**src/rtl/atm_pkg.sv**
```systemverilog
// Shared constants for the ATM account-record interface: opcodes, response
// status codes, record layout and default debit rules.
package atm_pkg;

  localparam int REC_W = 40;

  // Record layout {acct[15:0], pin[7:0], balance[15:0]}
  localparam int ACCT_HI = 39;
  localparam int PIN_HI  = 23;
  localparam int BAL_HI  = 15;

  localparam logic [1:0] OP_VERIFY = 2'b00;
  localparam logic [1:0] OP_DEBIT  = 2'b01;
  localparam logic [1:0] OP_WRITE  = 2'b10;
  localparam logic [1:0] OP_RSVD   = 2'b11;

  localparam logic [2:0] ST_OK        = 3'd0;
  localparam logic [2:0] ST_NO_ACCT   = 3'd1;
  localparam logic [2:0] ST_BAD_PIN   = 3'd2;
  localparam logic [2:0] ST_LOCKED    = 3'd3;
  localparam logic [2:0] ST_AMT_LIMIT = 3'd4;
  localparam logic [2:0] ST_INSUFF    = 3'd5;
  localparam logic [2:0] ST_BAD_IDX   = 3'd6;
  localparam logic [2:0] ST_BAD_OP    = 3'd7;

  localparam logic [15:0] MIN_BAL_DEF = 16'h0500;
  localparam logic [15:0] MAX_WD_DEF  = 16'h4000;

endpackage

```
**src/rtl/account_ledger_if.sv**
```systemverilog
// Request/response channel between the ATM session controller (master)
// and the account ledger (slave).
interface account_ledger_if;
  logic        req_valid;
  logic        req_ready;
  logic [1:0]  req_op;
  logic [15:0] req_acct;
  logic [7:0]  req_pin;
  logic [15:0] req_amt;
  logic [3:0]  req_idx;
  logic [39:0] req_data;
  logic        rsp_valid;
  logic        rsp_ready;
  logic [2:0]  rsp_status;
  logic [15:0] rsp_balance;
  logic [3:0]  rsp_idx;

  modport master (
    output req_valid, req_op, req_acct, req_pin, req_amt, req_idx, req_data, rsp_ready,
    input  req_ready, rsp_valid, rsp_status, rsp_balance, rsp_idx
  );

  modport slave (
    input  req_valid, req_op, req_acct, req_pin, req_amt, req_idx, req_data, rsp_ready,
    output req_ready, rsp_valid, rsp_status, rsp_balance, rsp_idx
  );
endinterface

```
**src/rtl/ledger_mem.sv**
```systemverilog
// Account record store: record array (not reset), per-slot valid bits and
// PIN-failure counters (reset). One combinational read port, one write port.
module ledger_mem import atm_pkg::*; #(
  parameter int NUM_REC = 10,
  parameter int IDX_W   = 4,
  parameter int FAIL_W  = 2
) (
  input  logic              clk,
  input  logic              rst,
  input  logic [IDX_W-1:0]  rd_idx,
  output logic [REC_W-1:0]  rd_rec,
  output logic              rd_valid,
  output logic [FAIL_W-1:0] rd_fail,
  input  logic              wr_en,
  input  logic [IDX_W-1:0]  wr_idx,
  input  logic [REC_W-1:0]  wr_rec,
  input  logic [FAIL_W-1:0] wr_fail
);

  logic [REC_W-1:0]               rec [NUM_REC];
  logic [NUM_REC-1:0]             vld;
  logic [NUM_REC-1:0][FAIL_W-1:0] fail;

  assign rd_rec   = rec[rd_idx];
  assign rd_valid = vld[rd_idx];
  assign rd_fail  = fail[rd_idx];

  // Record contents survive reset; only written by the ledger's EXEC step
  always_ff @(posedge clk) begin
    if (wr_en) rec[wr_idx] <= wr_rec;
  end

  // Any write leaves the slot valid and installs the new failure count
  always_ff @(posedge clk or negedge rst) begin
    if (!rst) begin
      vld  <= '0;
      fail <= '0;
    end else if (wr_en) begin
      vld[wr_idx]  <= 1'b1;
      fail[wr_idx] <= wr_fail;
    end
  end

endmodule

```
**src/rtl/account_ledger.sv**
```systemverilog
// Account ledger: accepts VERIFY/DEBIT/WRITE requests, searches the record
// store one slot per cycle and applies lockout, PIN and debit rules.
module account_ledger import atm_pkg::*; #(
  parameter int          NUM_REC  = 10,
  parameter logic [15:0] MIN_BAL  = MIN_BAL_DEF,
  parameter logic [15:0] MAX_WD   = MAX_WD_DEF,
  parameter int          MAX_FAIL = 3
) (
  input logic             clk,
  input logic             rst,
  account_ledger_if.slave bus
);

  localparam int IDX_W  = 4;
  localparam int FAIL_W = $clog2(MAX_FAIL + 1);
  localparam logic [IDX_W-1:0]  LAST_IDX = IDX_W'(NUM_REC - 1);
  localparam logic [FAIL_W-1:0] FAIL_MAX = FAIL_W'(MAX_FAIL);

  localparam logic [1:0] S_IDLE   = 2'd0;
  localparam logic [1:0] S_SEARCH = 2'd1;
  localparam logic [1:0] S_EXEC   = 2'd2;
  localparam logic [1:0] S_RESP   = 2'd3;

  logic [1:0]       state;
  logic [IDX_W-1:0] ptr;
  logic [1:0]       op_q;
  logic [15:0]      acct_q, amt_q;
  logic [7:0]       pin_q;
  logic [IDX_W-1:0] idx_q;
  logic [REC_W-1:0] data_q;
  logic [2:0]       rsp_status_q;
  logic [15:0]      rsp_balance_q;
  logic [IDX_W-1:0] rsp_idx_q;

  logic [REC_W-1:0]  rd_rec, ex_rec;
  logic              rd_valid, hit, ex_we;
  logic [FAIL_W-1:0] rd_fail, ex_fail;
  logic [2:0]        ex_status;
  logic [15:0]       ex_bal;
  logic [IDX_W-1:0]  ex_idx, wr_idx;

  function automatic logic [FAIL_W-1:0] fail_inc(input logic [FAIL_W-1:0] f);
    return (f == FAIL_MAX) ? f : f + FAIL_W'(1);
  endfunction

  // 17-bit difference so an amount above the balance can never wrap into range
  function automatic logic debit_ok(input logic [15:0] bal, input logic [15:0] amt);
    logic [16:0] diff;
    diff = {1'b0, bal} - {1'b0, amt};
    return !diff[16] && (diff[15:0] >= MIN_BAL);
  endfunction

  ledger_mem #(.NUM_REC(NUM_REC), .IDX_W(IDX_W), .FAIL_W(FAIL_W)) u_mem (
    .clk(clk), .rst(rst),
    .rd_idx(ptr), .rd_rec(rd_rec), .rd_valid(rd_valid), .rd_fail(rd_fail),
    .wr_en(state == S_EXEC && ex_we), .wr_idx(wr_idx), .wr_rec(ex_rec), .wr_fail(ex_fail)
  );

  assign hit    = rd_valid && (rd_rec[ACCT_HI:PIN_HI+1] == acct_q);
  assign wr_idx = (op_q == OP_WRITE) ? idx_q : ptr;

  assign bus.req_ready   = (state == S_IDLE);
  assign bus.rsp_valid   = (state == S_RESP);
  assign bus.rsp_status  = rsp_status_q;
  assign bus.rsp_balance = rsp_balance_q;
  assign bus.rsp_idx     = rsp_idx_q;

  // Rule evaluation for the EXEC cycle; ptr still addresses the matched slot
  always_comb begin
    ex_status = ST_OK;
    ex_bal    = '0;
    ex_idx    = ptr;
    ex_we     = 1'b0;
    ex_rec    = rd_rec;
    ex_fail   = rd_fail;
    if (op_q == OP_WRITE) begin
      if (idx_q > LAST_IDX) begin
        ex_status = ST_BAD_IDX;
        ex_idx    = '0;
      end else begin
        ex_we   = 1'b1;
        ex_rec  = data_q;
        ex_fail = '0;
        ex_bal  = data_q[BAL_HI:0];
        ex_idx  = idx_q;
      end
    end else begin
      ex_we = 1'b1;
      if (rd_fail == FAIL_MAX) begin
        ex_status = ST_LOCKED;
      end else if (rd_rec[PIN_HI:BAL_HI+1] != pin_q) begin
        ex_status = ST_BAD_PIN;
        ex_fail   = fail_inc(rd_fail);
      end else begin
        ex_fail = '0;
        ex_bal  = rd_rec[BAL_HI:0];
        if (op_q == OP_DEBIT) begin
          if (amt_q > MAX_WD) begin
            ex_status = ST_AMT_LIMIT;
          end else if (!debit_ok(rd_rec[BAL_HI:0], amt_q)) begin
            ex_status = ST_INSUFF;
          end else begin
            ex_bal            = rd_rec[BAL_HI:0] - amt_q;
            ex_rec[BAL_HI:0]  = ex_bal;
          end
        end
      end
    end
  end

  // Request fields are captured at acceptance
  always_ff @(posedge clk) begin
    if (state == S_IDLE && bus.req_valid) begin
      op_q   <= bus.req_op;
      acct_q <= bus.req_acct;
      pin_q  <= bus.req_pin;
      amt_q  <= bus.req_amt;
      idx_q  <= bus.req_idx;
      data_q <= bus.req_data;
    end
  end

  // Control FSM plus registered response fields
  always_ff @(posedge clk or negedge rst) begin
    if (!rst) begin
      state         <= S_IDLE;
      ptr           <= '0;
      rsp_status_q  <= '0;
      rsp_balance_q <= '0;
      rsp_idx_q     <= '0;
    end else begin
      case (state)
        S_IDLE: if (bus.req_valid) begin
          ptr <= '0;
          case (bus.req_op)
            OP_VERIFY, OP_DEBIT: state <= S_SEARCH;
            OP_WRITE:            state <= S_EXEC;
            default: begin
              state         <= S_RESP;
              rsp_status_q  <= ST_BAD_OP;
              rsp_balance_q <= '0;
              rsp_idx_q     <= '0;
            end
          endcase
        end
        S_SEARCH: begin
          if (hit) begin
            state <= S_EXEC;
          end else if (ptr == LAST_IDX) begin
            state         <= S_RESP;
            rsp_status_q  <= ST_NO_ACCT;
            rsp_balance_q <= '0;
            rsp_idx_q     <= '0;
          end else begin
            ptr <= ptr + IDX_W'(1);
          end
        end
        S_EXEC: begin
          state         <= S_RESP;
          rsp_status_q  <= ex_status;
          rsp_balance_q <= ex_bal;
          rsp_idx_q     <= ex_idx;
        end
        default: if (bus.rsp_ready) state <= S_IDLE;
      endcase
    end
  end

endmodule

```
**src/flat_wrapper.sv**
```systemverilog
// flat-port wrapper written by rule: the top's interface ports become plain ports
module account_ledger_flat import atm_pkg::*;
#(
  parameter int          NUM_REC  = 10,
  parameter logic [15:0] MIN_BAL  = MIN_BAL_DEF,
  parameter logic [15:0] MAX_WD   = MAX_WD_DEF,
  parameter int          MAX_FAIL = 3
)
  (clk, rst, bus_req_valid, bus_req_op, bus_req_acct, bus_req_pin, bus_req_amt, bus_req_idx, bus_req_data, bus_rsp_ready, bus_req_ready, bus_rsp_valid, bus_rsp_status, bus_rsp_balance, bus_rsp_idx);
  account_ledger_if bus_i ();
  input logic clk;
  input logic rst;
  input wire logic [$bits(bus_i.req_valid)-1:0] bus_req_valid;
  input wire logic [$bits(bus_i.req_op)-1:0] bus_req_op;
  input wire logic [$bits(bus_i.req_acct)-1:0] bus_req_acct;
  input wire logic [$bits(bus_i.req_pin)-1:0] bus_req_pin;
  input wire logic [$bits(bus_i.req_amt)-1:0] bus_req_amt;
  input wire logic [$bits(bus_i.req_idx)-1:0] bus_req_idx;
  input wire logic [$bits(bus_i.req_data)-1:0] bus_req_data;
  input wire logic [$bits(bus_i.rsp_ready)-1:0] bus_rsp_ready;
  output wire logic [$bits(bus_i.req_ready)-1:0] bus_req_ready;
  output wire logic [$bits(bus_i.rsp_valid)-1:0] bus_rsp_valid;
  output wire logic [$bits(bus_i.rsp_status)-1:0] bus_rsp_status;
  output wire logic [$bits(bus_i.rsp_balance)-1:0] bus_rsp_balance;
  output wire logic [$bits(bus_i.rsp_idx)-1:0] bus_rsp_idx;
  assign bus_i.req_valid = bus_req_valid;
  assign bus_i.req_op = bus_req_op;
  assign bus_i.req_acct = bus_req_acct;
  assign bus_i.req_pin = bus_req_pin;
  assign bus_i.req_amt = bus_req_amt;
  assign bus_i.req_idx = bus_req_idx;
  assign bus_i.req_data = bus_req_data;
  assign bus_i.rsp_ready = bus_rsp_ready;
  assign bus_req_ready = bus_i.req_ready;
  assign bus_rsp_valid = bus_i.rsp_valid;
  assign bus_rsp_status = bus_i.rsp_status;
  assign bus_rsp_balance = bus_i.rsp_balance;
  assign bus_rsp_idx = bus_i.rsp_idx;
  account_ledger #(.NUM_REC(NUM_REC), .MIN_BAL(MIN_BAL), .MAX_WD(MAX_WD), .MAX_FAIL(MAX_FAIL)) u_core (.clk(clk), .rst(rst), .bus(bus_i));
endmodule
```
**config.mk**
```make
export PLATFORM = ihp-sg13g2
export DESIGN_NAME = account_ledger_flat
export DESIGN_NICKNAME = d
export VERILOG_FILES = /design/src/rtl/atm_pkg.sv /design/src/rtl/account_ledger_if.sv /design/src/rtl/ledger_mem.sv /design/src/rtl/account_ledger.sv /design/src/flat_wrapper.sv
export SDC_FILE = /design/constraint.sdc
export NUM_CORES = 1
export LEC_CHECK = 0
export ABC_CLOCK_PERIOD_IN_PS = 4000
export BUFFER_PORTS_ARGS = -buffer_cell sg13g2_buf_4
export CELL_PAD_IN_SITES_DETAIL_PLACEMENT = 0
export CELL_PAD_IN_SITES_GLOBAL_PLACEMENT = 1
export CORE_MARGIN = 25
export CORE_UTILIZATION = 51
export CTS_CLUSTER_DIAMETER = 80
export DETAILED_ROUTE_END_ITERATION = 10
export HOLD_SLACK_MARGIN = 0.1
export PLACE_DENSITY = 0.95
export RECOVER_POWER = 50
export SLEW_MARGIN = 20
export SYNTH_ARGS = -nofsm -noshare
export SYNTH_HDL_FRONTEND = slang
export SYNTH_SLANG_ARGS = --single-unit
```
**constraint.sdc**
```tcl
create_clock -name clk -period 4 [get_ports clk]
set_clock_uncertainty 0.1 [all_clocks]
set_input_delay 0.6 -clock clk [delete_from_list [all_inputs] [get_ports clk]]
set_output_delay 0.6 -clock clk [all_outputs]
set_load 0.01 [all_outputs]
```
; After elaboration in Yosys (flattened, before gate mapping)
; Memory sizes are Yosys's and may differ from the RTL's.
; Index checks and enable logic that the tools add are counted.
[totals]
in_bits = 90
register_bits = 145
n_memories = 1
output_inout_bits = 25
word_cells = 131
ramBits = 400
[op_classes]
n_mux = 64
eq_ne = 17
bitwise = 1
magnitude_cmp = 6
reduce_logical = 16
addsub = 4
[memory_table]
columns = name, depth, width, read_ports, rd_clocked_by_memory_dff, wr, line_no
row1 = u_core.u_mem.rec, 10, 40, 1, 0, 1, ledger_mem.sv:20  ; logic [REC_W-1:0] rec [NUM_REC];
[ops]
columns = operator, n
row1 = 16-bit two-way mux, 14
row2 = 16-bit one-hot mux with 3 select lines, 1
row3 = 4-bit two-way mux, 10
row4 = 40-bit two-way mux, 1
row5 = 3-bit two-way mux, 11
row6 = 24-bit two-way mux, 1
row7 = 20-bit bitwise mux, 1
row8 = 2-bit two-way mux, 10
row9 = 16-bit by 16-bit subtractor with 17-bit output, 1
row10 = 16-bit == test, 1
row11 = 16-bit by 11-bit >= comparator with 1-bit output (second input constant), 1
row12 = 16-bit by 15-bit > comparator with 1-bit output (second input constant), 1
row13 = 16-bit subtractor, 1
row14 = 4-bit one-hot mux with 3 select lines, 1
row15 = 2-bit == test (second input constant), 5
row16 = 4-bit by 5-bit < comparator with 1-bit output (second input constant), 2
row17 = 10-bit OR, 1
row18 = 3-bit one-hot mux with 3 select lines, 1
row19 = 2-bit binary-select mux with 4-bit select, 1
row20 = 2-bit demux with 4-bit select, 1
row21 = 2-bit inequality test (second input constant), 4
row22 = 8-bit inequality test, 1
row23 = 4-bit one-hot mux with 2 select lines, 1
row24 = 2-bit by 1-bit == test with 1-bit output (second input constant), 3
row25 = 23 further kinds, 33

; Longest topological paths before layout
; Gate-level depths: netlist of run 1.
; An unclocked memory read counts as a cell.
[depth]
word_depth = 11
ltp_mapped = 24

; Hierarchy
; Synthesis of run 1 repeated with hierarchy kept, for this count alone.
[unflattened]
cells_unflattened = 2295
hier_area_um2 = 50712.9
[modules_own_cells]
columns = mod, cells_per_inst, seq_area_each_um2, instances, area_per_inst_um2
row1 = ledger_mem, 1546, 21065.2, 1, 37919.1
row2 = account_ledger, 749, 5633.7, 1, 12793.8

; Least setup slack after synthesis of run 1
; No wires, ideal clock.
[synth_timing]
path_kind = reg-to-reg
from = register u_core.ptr[0]
to = memory u_core.u_mem.rec[7][10]
synth_period_minus_slack_ps = 2780
n_path_buf = 9
stages_incl_launch_ff = 23
t_arrival_ps = 2550
setup_time_ps = 130
path_slack_ps = 1220
path_cell_list = dfrbpq_1 -> buf_8 -> buf_16 -> buf_16 -> mux2_1 -> mux4_1 -> a21o_1 -> buf_2 -> a221oi_1 -> nor4_1 -> or2_1 -> buf_1 -> a221oi_1 -> a221oi_1 -> a221oi_1 -> buf_8 -> nand3_1 -> buf_8 -> buf_16 -> nor2_2 -> a221oi_1 -> buf_8 -> o21ai_1
[synth_between]
elab_chain_len = 10
elab_cells_between_ends = 18
[synth_rtl]
columns = element, line_no
row1 = "start, declared", account_ledger.sv:25  ; logic [IDX_W-1:0] ptr;
row2 = "start signal, assigned", account_ledger.sv:155  ; ptr <= ptr + IDX_W'(1);
row3 = memory read 10 x 40 bit, --
row4 = 16-bit by 16-bit subtractor with 17-bit output, account_ledger.sv:49  ; diff = {1'b0, bal} - {1'b0, amt};
row5 = 16-bit by 11-bit >= comparator with 1-bit output / 1-bit zero test (equally long branches), account_ledger.sv:50  ; return !diff[16] && (diff[15:0] >= MIN_BAL);
row6 = 1-bit logical AND, account_ledger.sv:50
row7 = 16-bit two-way mux, account_ledger.sv:100  ; end else if (!debit_ok(rd_rec[BAL_HI:0], amt_q)) begin
row8 = 16-bit two-way mux, account_ledger.sv:98  ; if (amt_q > MAX_WD) begin
row9 = 16-bit two-way mux, account_ledger.sv:97  ; if (op_q == OP_DEBIT) begin
row10 = 16-bit two-way mux, account_ledger.sv:91  ; end else if (rd_rec[PIN_HI:BAL_HI+1] != pin_q) begin
row11 = 16-bit two-way mux, account_ledger.sv:89  ; if (rd_fail == FAIL_MAX) begin
row12 = 16-bit two-way mux, account_ledger.sv:76  ; if (op_q == OP_WRITE) begin
row13 = "end, declared", ledger_mem.sv:20
; Several ways; a longest one is shown, not always the timed one. The select of a mux whose other input is x is not followed.

; Worst setup path after layout of run 1
[layout_timing]
from = register u_core.ptr[0]
to = memory u_core.u_mem.rec[0][0]
; The elaborated chain is that of the path after synthesis.

==> results of run 1 <==
sequential cells by signal, summed over array words and instances (netlist names):
name                    count
u_core.bus.rsp_idx          4
u_core.data_q              40
u_core.acct_q              16
u_core.pin_q                8
u_core.u_mem.vld           10
u_core.bus.rsp_status       3
u_core.op_q                 2
u_core.u_mem.fail          20
u_core.amt_q               16
u_core.ptr                  4
u_core.idx_q                4
u_core.state                2
u_core.u_mem.rec          400
u_core.bus.rsp_balance     16
worst min-delay path, delay by kind of cell (launching register included):
family	cells	cell delay, ns
AOI/OAI and AO/OA	1	0.04
and+or+nand+nor	1	0.04
DFF	1	0.18
worst paths after layout:
path                                       startpoint                         to  slack, ns  depth (start not counted)
worst max-delay path                    u_core.ptr[0]     u_core.u_mem.rec[0][0]       0.36                         20
worst min-delay path            u_core.u_mem.fail[13]      u_core.u_mem.fail[13]       0.18                          2
worst max register to register          u_core.ptr[0]     u_core.u_mem.rec[0][0]       0.36                         20
worst min register to register  u_core.u_mem.fail[13]      u_core.u_mem.fail[13]       0.18                          2
max in group asynchronous                         rst        u_core.u_mem.vld[5]       2.51                          4
min in group asynchronous                         rst  u_core.bus.rsp_balance[8]       0.54                          1
power by group through the flow:
stage | Sequential, mW | Clock [mW] | Combinational, mW
3_5_place_dp | 11.8 | 0 | 9.31
3_3_place_gp | 11.8 | 0 | 9.15
5_1_grt | 11.9 | 5.55 | 10.4
4_1_cts | 11.8 | 5.34 | 9.42
6_report | 11.7 | 5.33 | 9.50
2_1_floorplan | 11.3 | 0 | 7.52
cell families after synthesis:
| family | count (synthesis) | share of synthesized area [%] |
|---|---|---|
| flops | 545 | 51.9 |
| mux | 258 | 11.8 |
| simple gates | 894 | 14.8 |
| buf+inv | 389 | 6.65 |
| other cells | 1 | 0.0141 |
| xor+xnor | 63 | 1.78 |
| compound gates | 699 | 13.1 |
cell usage after synthesis (all sizes together) (27+ instances only):
cell type | instances | area share (%)
inv | 87 | 0.93
nor3 | 71 | 1.3
o21ai | 149 | 2.6
xnor2 | 54 | 1.5
a21oi | 441 | 7.9
a22oi | 53 | 1.1
nand2b | 50 | 0.90
nand2 | 138 | 2.0
mux2 | 189 | 6.7
nand3 | 35 | 0.62
buf | 302 | 5.7
and2 | 74 | 1.3
nor2 | 413 | 5.8
a221oi | 27 | 0.76
dfrbpq | 545 | 52
a21o | 29 | 0.72
mux4 | 69 | 5.1
routing by layer:
layer   track usage, %  wire length, µm
Metal5               0               83
Metal4           0.231             4840
Metal3            15.8            45600
Metal2            25.0            55600
area by class of cell:
cell class | instances | area (µm²)
fill | 4917 | 38700
multi-input combinational | 1914 | 21300
sequential | 545 | 26700
clock buffer | 100 | 4540
inverter | 87 | 477
tie | 486 | 3530
timing repair buffer | 453 | 4080
what timing repair did:
item                       in CTS  in global routing
setup buffers                   0                  1
resized for setup               0                  1
setup endpoints to repair       0                 25
==> results_dict.tcl, run 1 <==
set metrics [dict create \
    fin_ws_ns 0.360 \
    die_area_um2 135000 \
    synth_seq_cells 545 \
    cts_buffer_depth 3 \
    std_cell_rows 83 \
    start_util_pct 51.8 \
    crit_family "simple AND/OR/NAND/NOR gates" \
    vias 22400 \
    worstSetupEndpointType "register" \
    power_density_nw_per_um2 438 \
    total_power_mw 26.6 \
    syn_to_final_growth_pct 17.9 \
    setup_tns_ns 0 \
    relSlewSlack_pct 73.4 \
    drv_cap 0 \
    final_cell_mix "545 x dfrbpq_1, 486 x tiehi, 428 x a21oi_1" \
    start_kind "register" \
    finalSetupViolations 0 \
    slowest_stage "nor4_2" \
    grt_max_degree 17 \
    cts_buffers 87 \
    place.gp.congestion 0.525 \
    totalWireLength_um 106000 \
    placedCellCount 3484 \
    root_buffer "buf_16" \
    clk_pin_slew_worst_paths_ns 0.02 \
    grt_pass1_vias 22600 \
    dieHeight_um 368 \
    yosys_warnings 1 \
    critPathKind "reg -> reg" \
    drv_fanout 1 \
    final_common_cell "dfrbpq_1" \
    grt_pass1_wl_um 163000 \
    grt_usage_pct 10.0 \
    worstPathArrival_ns 3.73 \
    antenna_found_initial 0 \
    utilization_pct 61.0 \
    fmax_mhz 275 \
    synth_area_um2 51500 \
    cp.buffers_inverters 7 \
    hold_violations 0 \
    rsz0062_at_grt "no" \
    io_buffer_count 114 \
    pre_cts_slack_ns 0.153 \
    power_frac_comb_pct 35.8 \
    place_area_um2 56300 \
    drc 0 \
    clk_latency_ns 0.33 \
    fin_crit_sh_pct 91.0 \
    status "finished, violations left" \
    die_width_um 368 \
    peakVddDrop_mv 7.32 \
    path_cells "buf_2 > buf_2 > buf_2 > mux2_1 > nor2_1 > or4_1 > and2_1 > xnor2_1 > and4_1 > a221oi_1 > buf_1 > or2_1 > a221oi_1 > buf_1 > buf_1 > nand2_1 > and4_1 > nor4_2 > buf_2 > a21oi_1" \
    final_nets 3664 \
    worst-path-max-fanout 8 \
    hpwl_um 82500 \
    cts_max_level 4 \
    wl_per_cell_um 29.6 \
    p_leak_nw 2820 \
    power_frac_seq_pct 44.2 \
    final_area_um2 60600 \
    drive_above_1_share_pct 7.00 \
    violations "max-fanout violations" \
    drtPass1Iterations 5 \
    required_ns 4.09 \
    clkSinkCount 545 \
    syn_avg_cell_area_um2 18.1 \
    core_area_um2 99400 \
    crit_top_cell "buf_2" \
    drt_iter0_drc 1346 \
    antenna_cells 0 \
    seq_area_frac_synth_pct 51.9 \
    power.internal_mw 18.3 \
    hold_path.class "reg -> reg" \
    period_needed_ns 3.64 \
    netSwitchingPower_mw 8.28 \
    tightest_slew_ns 0.668 \
    synthFlopType "dfrbpq_1" \
    io_pins 115 \
    p_sw_share_pct 31.1 \
    hold_buffers 0 \
    finalMaxSlewViolations 0 \
    whs_ns 0.182 \
    cts_tree "done" \
    synthCells 2849 \
    synth.distinct_cells 40 \
    viasPerCell 6.25 \
    stdcell_count 3585 \
    slowest_delay_ns 0.28 \
    overflow 0 \
    clkPwrFrac_pct 20.1 \
    nWellTaps 0 \
    ant_nets 0 \
]
(Power assumes the default switching activity.)
==> inputs of run 2 (changes only) <==
- ABC_CLOCK_PERIOD_IN_PS: 4000 -> 3300
- CORE_UTILIZATION: 51 -> 46
- PLACE_DENSITY: 0.95 -> 0.91
- clock period: 4 -> 3.3 ns (I/O delays scaled with it)
==> run 2 against run 1 <==
The flow still finishes with violations (max-fanout violations). Critical path type unchanged. Critical path depth grew 1. Via count grew 2.0%. Sequential cell count is the same. Worst setup slack lost 0.27 ns. Global-route usage shrank 0.63 points. Worst hold slack lost 0.0011 ns. Sequential power grew 21%. Clock power grew 19%. Register-to-register slack lost 0.27 ns. Clock-buffer cell count shrank 2. Die area grew 9.4%. Critical endpoint is now u_core.u_mem.rec[1][1].
==> results_dict.tcl, run 2 (synthesis gave the netlist of run 1 again) <==
set metrics [dict create \
    status "finished, violations left" \
    violations "max-fanout violations" \
    place.gp.congestion 0.513 \
    start_kind "register" \
    antenna_found_initial 0 \
    syn_to_final_growth_pct 21.3 \
    regToRegSetupSlack_ns 0.09 \
    fmax_mhz 311 \
    utilization_pct 56.2 \
    critPathKind "reg -> reg" \
    worstPathArrival_ns 3.31 \
    peakVddDrop_mv 11.3 \
    viasPerCell 6.12 \
    relSlewSlack_pct 81.7 \
    min_path_cells 2 \
    die_width_um 384 \
    final_area_um2 62400 \
    power_density_nw_per_um2 535 \
    worst-path-max-fanout 8 \
    path_cells "buf_8 > buf_8 > buf_2 > mux2_1 > nor2_1 > or4_1 > buf_1 > nand3b_1 > a221oi_1 > buf_2 > nand3b_1 > o21ai_1 > a21o_2 > buf_1 > nand2_2 > buf_1 > a21o_1 > or4_1 > buf_4 > nor3_1 > a21oi_1" \
    reg_top3 "u_core.u_mem.rec (400), u_core.data_q (40), u_core.u_mem.fail (20)" \
    hold_buffers 0 \
    drive_above_1_share_pct 9.49 \
    start_util_pct 46.4 \
    std_cell_rows 88 \
    drt-metal2-wl_um 56600 \
    drv_fanout 1 \
    final_nets 3809 \
    place_area_um2 57800 \
    grt_pass1_wl_um 165000 \
    io_pins 115 \
    grt_usage_pct 9.39 \
    worstSetupEndpointType "register" \
    whs_ns 0.181 \
    vias 22800 \
    period_needed_ns 3.21 \
    crit_family "simple AND/OR/NAND/NOR gates" \
    cp.buffers_inverters 8 \
    final_common_cell "dfrbpq_1" \
    wl_per_cell_um 29.0 \
    crit_top_cell "buf_1" \
    root_buffer "buf_16" \
    drtPass1Iterations 5 \
    grt_max_degree 17 \
    largest-register "u_core.u_mem.rec" \
    clkSinkCount 545 \
    clk_latency_ns 0.33 \
    cts_buffers 86 \
    hold_path.class "reg -> reg" \
    rr_worst_depth 21 \
    cts_buffer_depth 3 \
    fin_crit_sh_pct 97.3 \
    grt_pass1_vias 23300 \
    nWellTaps 0 \
    hold_violations 0 \
    ant_nets 0 \
    clk_pin_slew_worst_paths_ns 0.03 \
    hold_end "u_core.u_mem.rec[7][15]" \
    reg2reg_to "u_core.u_mem.rec[1][1]" \
    die_area_um2 148000 \
    drv_cap 0 \
    r2r-start "u_core.ptr[0]" \
    hpwl_um 83900 \
    required_ns 3.39 \
    finalMaxSlewViolations 0 \
    p_leak_nw 3460 \
    finalSetupViolations 0 \
    wl_metal3_um 47000 \
    antenna_cells 0 \
    total_power_mw 33.4 \
    slowest_stage "or4_1" \
    dieHeight_um 384 \
    core_area_um2 111000 \
    largest_register_ffs 400 \
    final_cell_mix "544 x dfrbpq_1, 486 x tiehi, 425 x a21oi_1" \
    dr_wl_metal4_um 4430 \
    cp.depth 21 \
    slowest_delay_ns 0.28 \
    tightest_slew_ns 0.459 \
    setup_tns_ns 0 \
    drc 0 \
    cts_max_level 4 \
    io_buffer_count 114 \
    totalWireLength_um 108000 \
    cts_tree "done" \
    min-delay-start "u_core.u_mem.rec[7][15]" \
    drt_iter0_drc 1315 \
    overflow 0 \
]
==> run 2: cell count changes in the layout (fill, tap and decap cells not counted), moves of 3 or more <==
cell | previous run | this run
a21oi_1 | 428 | 425
a21oi_2 | 13 | 16
buf_1 | 331 | 385
buf_16 | 100 | 97
buf_2 | 22 | 60
buf_4 | 90 | 111
buf_8 | 3 | 32
dlygate4sd2_1 | 7 | 12
inv_2 | 2 | 5
nor4_1 | 14 | 11
nor4_2 | 10 | 13
==> run 2: final cells by class <==
| class | instances | area (µm²) |
|---|---|---|
| multi-input cells | 1914 | 21400 |
| repair buffers | 599 | 5860 |
| inverters | 87 | 479 |
| clock inverters | 2 | 14.5 |
| tie cells | 486 | 3530 |
| fillers | 5746 | 48600 |
| flip-flops and latches | 545 | 26700 |
| clock buffers | 98 | 4420 |
==> run 2: how the worst max path moves through the flow <==
stage | startpoint | to
finish | u_core.ptr[0] | u_core.u_mem.rec[1][1]
global route | u_core.ptr[0] | u_core.u_mem.rec[6][6]
CTS | u_core.ptr[0] | u_core.u_mem.rec[0][12]
detailed placement | u_core.ptr[0] | u_core.bus.rsp_balance[1]
global placement | u_core.ptr[0] | u_core.bus.rsp_balance[1]
floorplan | u_core.ptr[0] | u_core.u_mem.rec[7][10]
==> run 2: worst register-to-register path: stages (launching register included) <==
cell and delay, ns:
dfrbpq_2 0.20, buf_8 0.09, buf_8 0.08, buf_2 0.11, mux2_1 0.17, nor2_1 0.11, or4_1 0.19, buf_1 0.12
nand3b_1 0.12, a221oi_1 0.23, buf_2 0.14, nand3b_1 0.09, o21ai_1 0.18, a21o_2 0.20, buf_1 0.09, nand2_2 0.06
buf_1 0.10, a21o_1 0.11, or4_1 0.28, buf_4 0.13, nor3_1 0.12, a21oi_1 0.06
==> run 2: metal layers <==
| layer | track usage (%) | share of wire [%] |
|---|---|---|
| Metal2 | 23.1 | 52 |
| Metal3 | 15.0 | 43 |
| Metal5 | 0.00229 | 0.090 |
| Metal4 | 0.207 | 4.1 |
==> run 2: report_power, final <==
part	internal (mW)	total, mW	switching (mW)
Sequential	13.0	14.2	1.18
Combinational	5.82	12.9	7.05
Clock	4.29	6.36	2.07
Total	23.1	33.4	10.3
==> run 2: through the flow <==
step / worst slack (ns) / instances
detailed placement: -0.00605 / 3622
global route: -0.0512 / 3731
global placement: 0.00928 / 3622
floorplan: 0.520 / 3334
finish: 0.0888 / 3731
CTS: 0.0158 / 3722
==> run 2: what timing repair did <==
| action | 4_1_cts | 5_1_grt |
|---|---|---|
| setup buffers | 0 | 9 |
| resized for setup | 1 | 44 |
| pin swaps | 0 | 11 |
| setup endpoints to repair | 1 | 187 |
==> inputs of run 3 (changes only) <==
- MAX_ROUTING_LAYER: unset -> Metal4
==> run 3 against run 2 <==
The run still ends with max-fanout violations unresolved. Register-to-register slack improved by 0.05 ns. Sequential share of layout area about the same. Clock-buffer cell count unchanged. Cell area about the same. Largest power group unchanged. Highest routed layer is now Metal4.
==> results_dict.tcl, run 3 (synthesis gave the netlist of run 1 again) <==
set metrics [dict create \
    status "finished, violations left" \
    violations "max-fanout violations" \
    final_cell_mix "544 x dfrbpq_1, 486 x tiehi, 425 x a21oi_1" \
    relSlewSlack_pct 81.5 \
    worst-path-max-fanout 8 \
    wl_per_cell_um 29.0 \
    power.internal_mw 23.1 \
    overflow 0 \
    clkSinkCount 545 \
    drc 0 \
    io_buffer_count 114 \
    total_power_mw 33.4 \
    largest-register "u_core.u_mem.rec" \
    netSwitchingPower_mw 10.3 \
    whs_ns 0.180 \
    cts_tree "done" \
    cts_buffers 86 \
    die_area_um2 148000 \
    vias 22700 \
    period_needed_ns 3.16 \
    cts_buffer_depth 3 \
    final_nets 3810 \
    place.gp.congestion 0.636 \
    fmax_mhz 316 \
    largest_register_ffs 400 \
    root_buffer "buf_16" \
    tightest_slew_ns 0.464 \
    required_ns 3.40 \
    nWellTaps 0 \
    antenna_found_initial 0 \
    dieHeight_um 384 \
    drive_above_1_share_pct 9.54 \
    dr_wl_metal4_um 4330 \
    peakVddDrop_mv 12.0 \
    drv_fanout 1 \
    grt_usage_pct 13.0 \
    clk_pin_slew_worst_paths_ns 0.03 \
    totalWireLength_um 108000 \
    core_area_um2 111000 \
    wl_metal3_um 47100 \
    worstSetupEndpointType "register" \
    finalSetupViolations 0 \
    grt_max_degree 17 \
    start_kind "register" \
    hold_violations 0 \
    syn_to_final_growth_pct 21.3 \
    hpwl_um 83900 \
    utilization_pct 56.2 \
    antenna_cells 0 \
    drv_cap 0 \
    p_leak_nw 3460 \
    stdcell_count 3732 \
    grt_pass1_vias 23500 \
    finalMaxSlewViolations 0 \
    viasPerCell 6.10 \
    reg_top3 "u_core.u_mem.rec (400), u_core.data_q (40), u_core.u_mem.fail (20)" \
    drtPass1Iterations 5 \
    power_frac_seq_pct 42.4 \
    worstPathArrival_ns 3.26 \
    io_pins 115 \
    die_width_um 384 \
    hold_path.class "reg -> reg" \
    power_density_nw_per_um2 536 \
    critPathKind "reg -> reg" \
    clkPwrFrac_pct 19.0 \
    std_cell_rows 88 \
    power_frac_comb_pct 38.5 \
    placedCellCount 3622 \
    p_sw_share_pct 30.8 \
    start_util_pct 46.4 \
    cts_max_level 4 \
    drt-metal2-wl_um 56700 \
    clk_latency_ns 0.33 \
    fin_crit_sh_pct 95.9 \
    grt_pass1_wl_um 166000 \
    final_common_cell "dfrbpq_1" \
    ant_nets 0 \
    drt_iter0_drc 1334 \
]
run 3: cell count changes in the layout (fill, tap and decap cells not counted), sizes merged:
| cell | change |
|---|---|
| buf | +1 |
run 3: final timing paths:
check / startpoint / to / slack, ns / cells past startpoint
worst max-delay path: u_core.ptr[0] / u_core.u_mem.rec[1][1] / 0.14 / 21
worst min register to register: u_core.u_mem.rec[7][15] / u_core.u_mem.rec[7][15] / 0.18 / 2
worst min-delay path: u_core.u_mem.rec[7][15] / u_core.u_mem.rec[7][15] / 0.18 / 2
worst max register to register: u_core.ptr[0] / u_core.u_mem.rec[1][1] / 0.14 / 21
max in group asynchronous: rst / u_core.u_mem.fail[12] / 1.87 / 4
min in group asynchronous: rst / u_core.bus.rsp_balance[2] / 0.43 / 1
run 3: final cells by class:
type | instances | area (µm²)
clock buffers | 98 | 4420
inverters | 87 | 479
multi-input cells | 1914 | 21400
clock inverters | 2 | 14.5
fillers | 5746 | 48600
tie cells | 486 | 3530
flip-flops and latches | 545 | 26700
repair buffers | 600 | 5870
run 3: power groups by stage:
stage / Combinational, mW / Clock [mW] / Sequential, mW
after floorplan: 9.12 / 0 / 13.7
after global placement: 12.2 / 0 / 14.2
after detailed placement: 12.5 / 0 / 14.2
after CTS: 12.6 / 6.38 / 14.2
after global routing: 14.0 / 6.62 / 14.4
final: 12.9 / 6.36 / 14.2
run 3: routing by layer:
| layer | share of wire (%) | vias to the layer above | global-route usage (%) |
|---|---|---|---|
| Metal1 | - | 11600 | - |
| Metal2 | 52 | 10600 | 23.2 |
| Metal3 | 44 | 551 | 15.0 |
| Metal4 | 4.0 | 0 | 0.167 |
| Metal5 | 0 | - | - |
run 3: critical path: stages, from the launching register on:
cell and delay (ns):
dfrbpq_2 0.20, buf_8 0.09, buf_8 0.08, buf_2 0.11, mux2_1 0.17, nor2_1 0.11, or4_1 0.18, buf_1 0.11
nand3b_1 0.12, a221oi_1 0.23, buf_2 0.14, nand3b_1 0.08, o21ai_1 0.18, a21o_2 0.20, buf_1 0.09, nand2_2 0.05
buf_1 0.10, a21o_1 0.11, or4_1 0.28, buf_4 0.13, nor3_1 0.11, a21oi_1 0.06
run 3: stage by stage:
stage / setup TNS [ns] / setup slack (ns) / cell area, µm²
detailed placement: -0.00605 / -0.00605 / 57800
CTS: 0 / 0.0158 / 62300
global placement: 0 / 0.00928 / 57800
floorplan: 0 / 0.520 / 55000
global route: -0.880 / -0.0506 / 62400
finish: 0 / 0.135 / 62400
run 3: timing repair:
item / in CTS / in global routing
gates resized for setup: 1 / 45
setup buffers: 0 / 10
pin swaps: 0 / 11
endpoints found under the setup margin: 1 / 188
hold buffers: 0 / 0
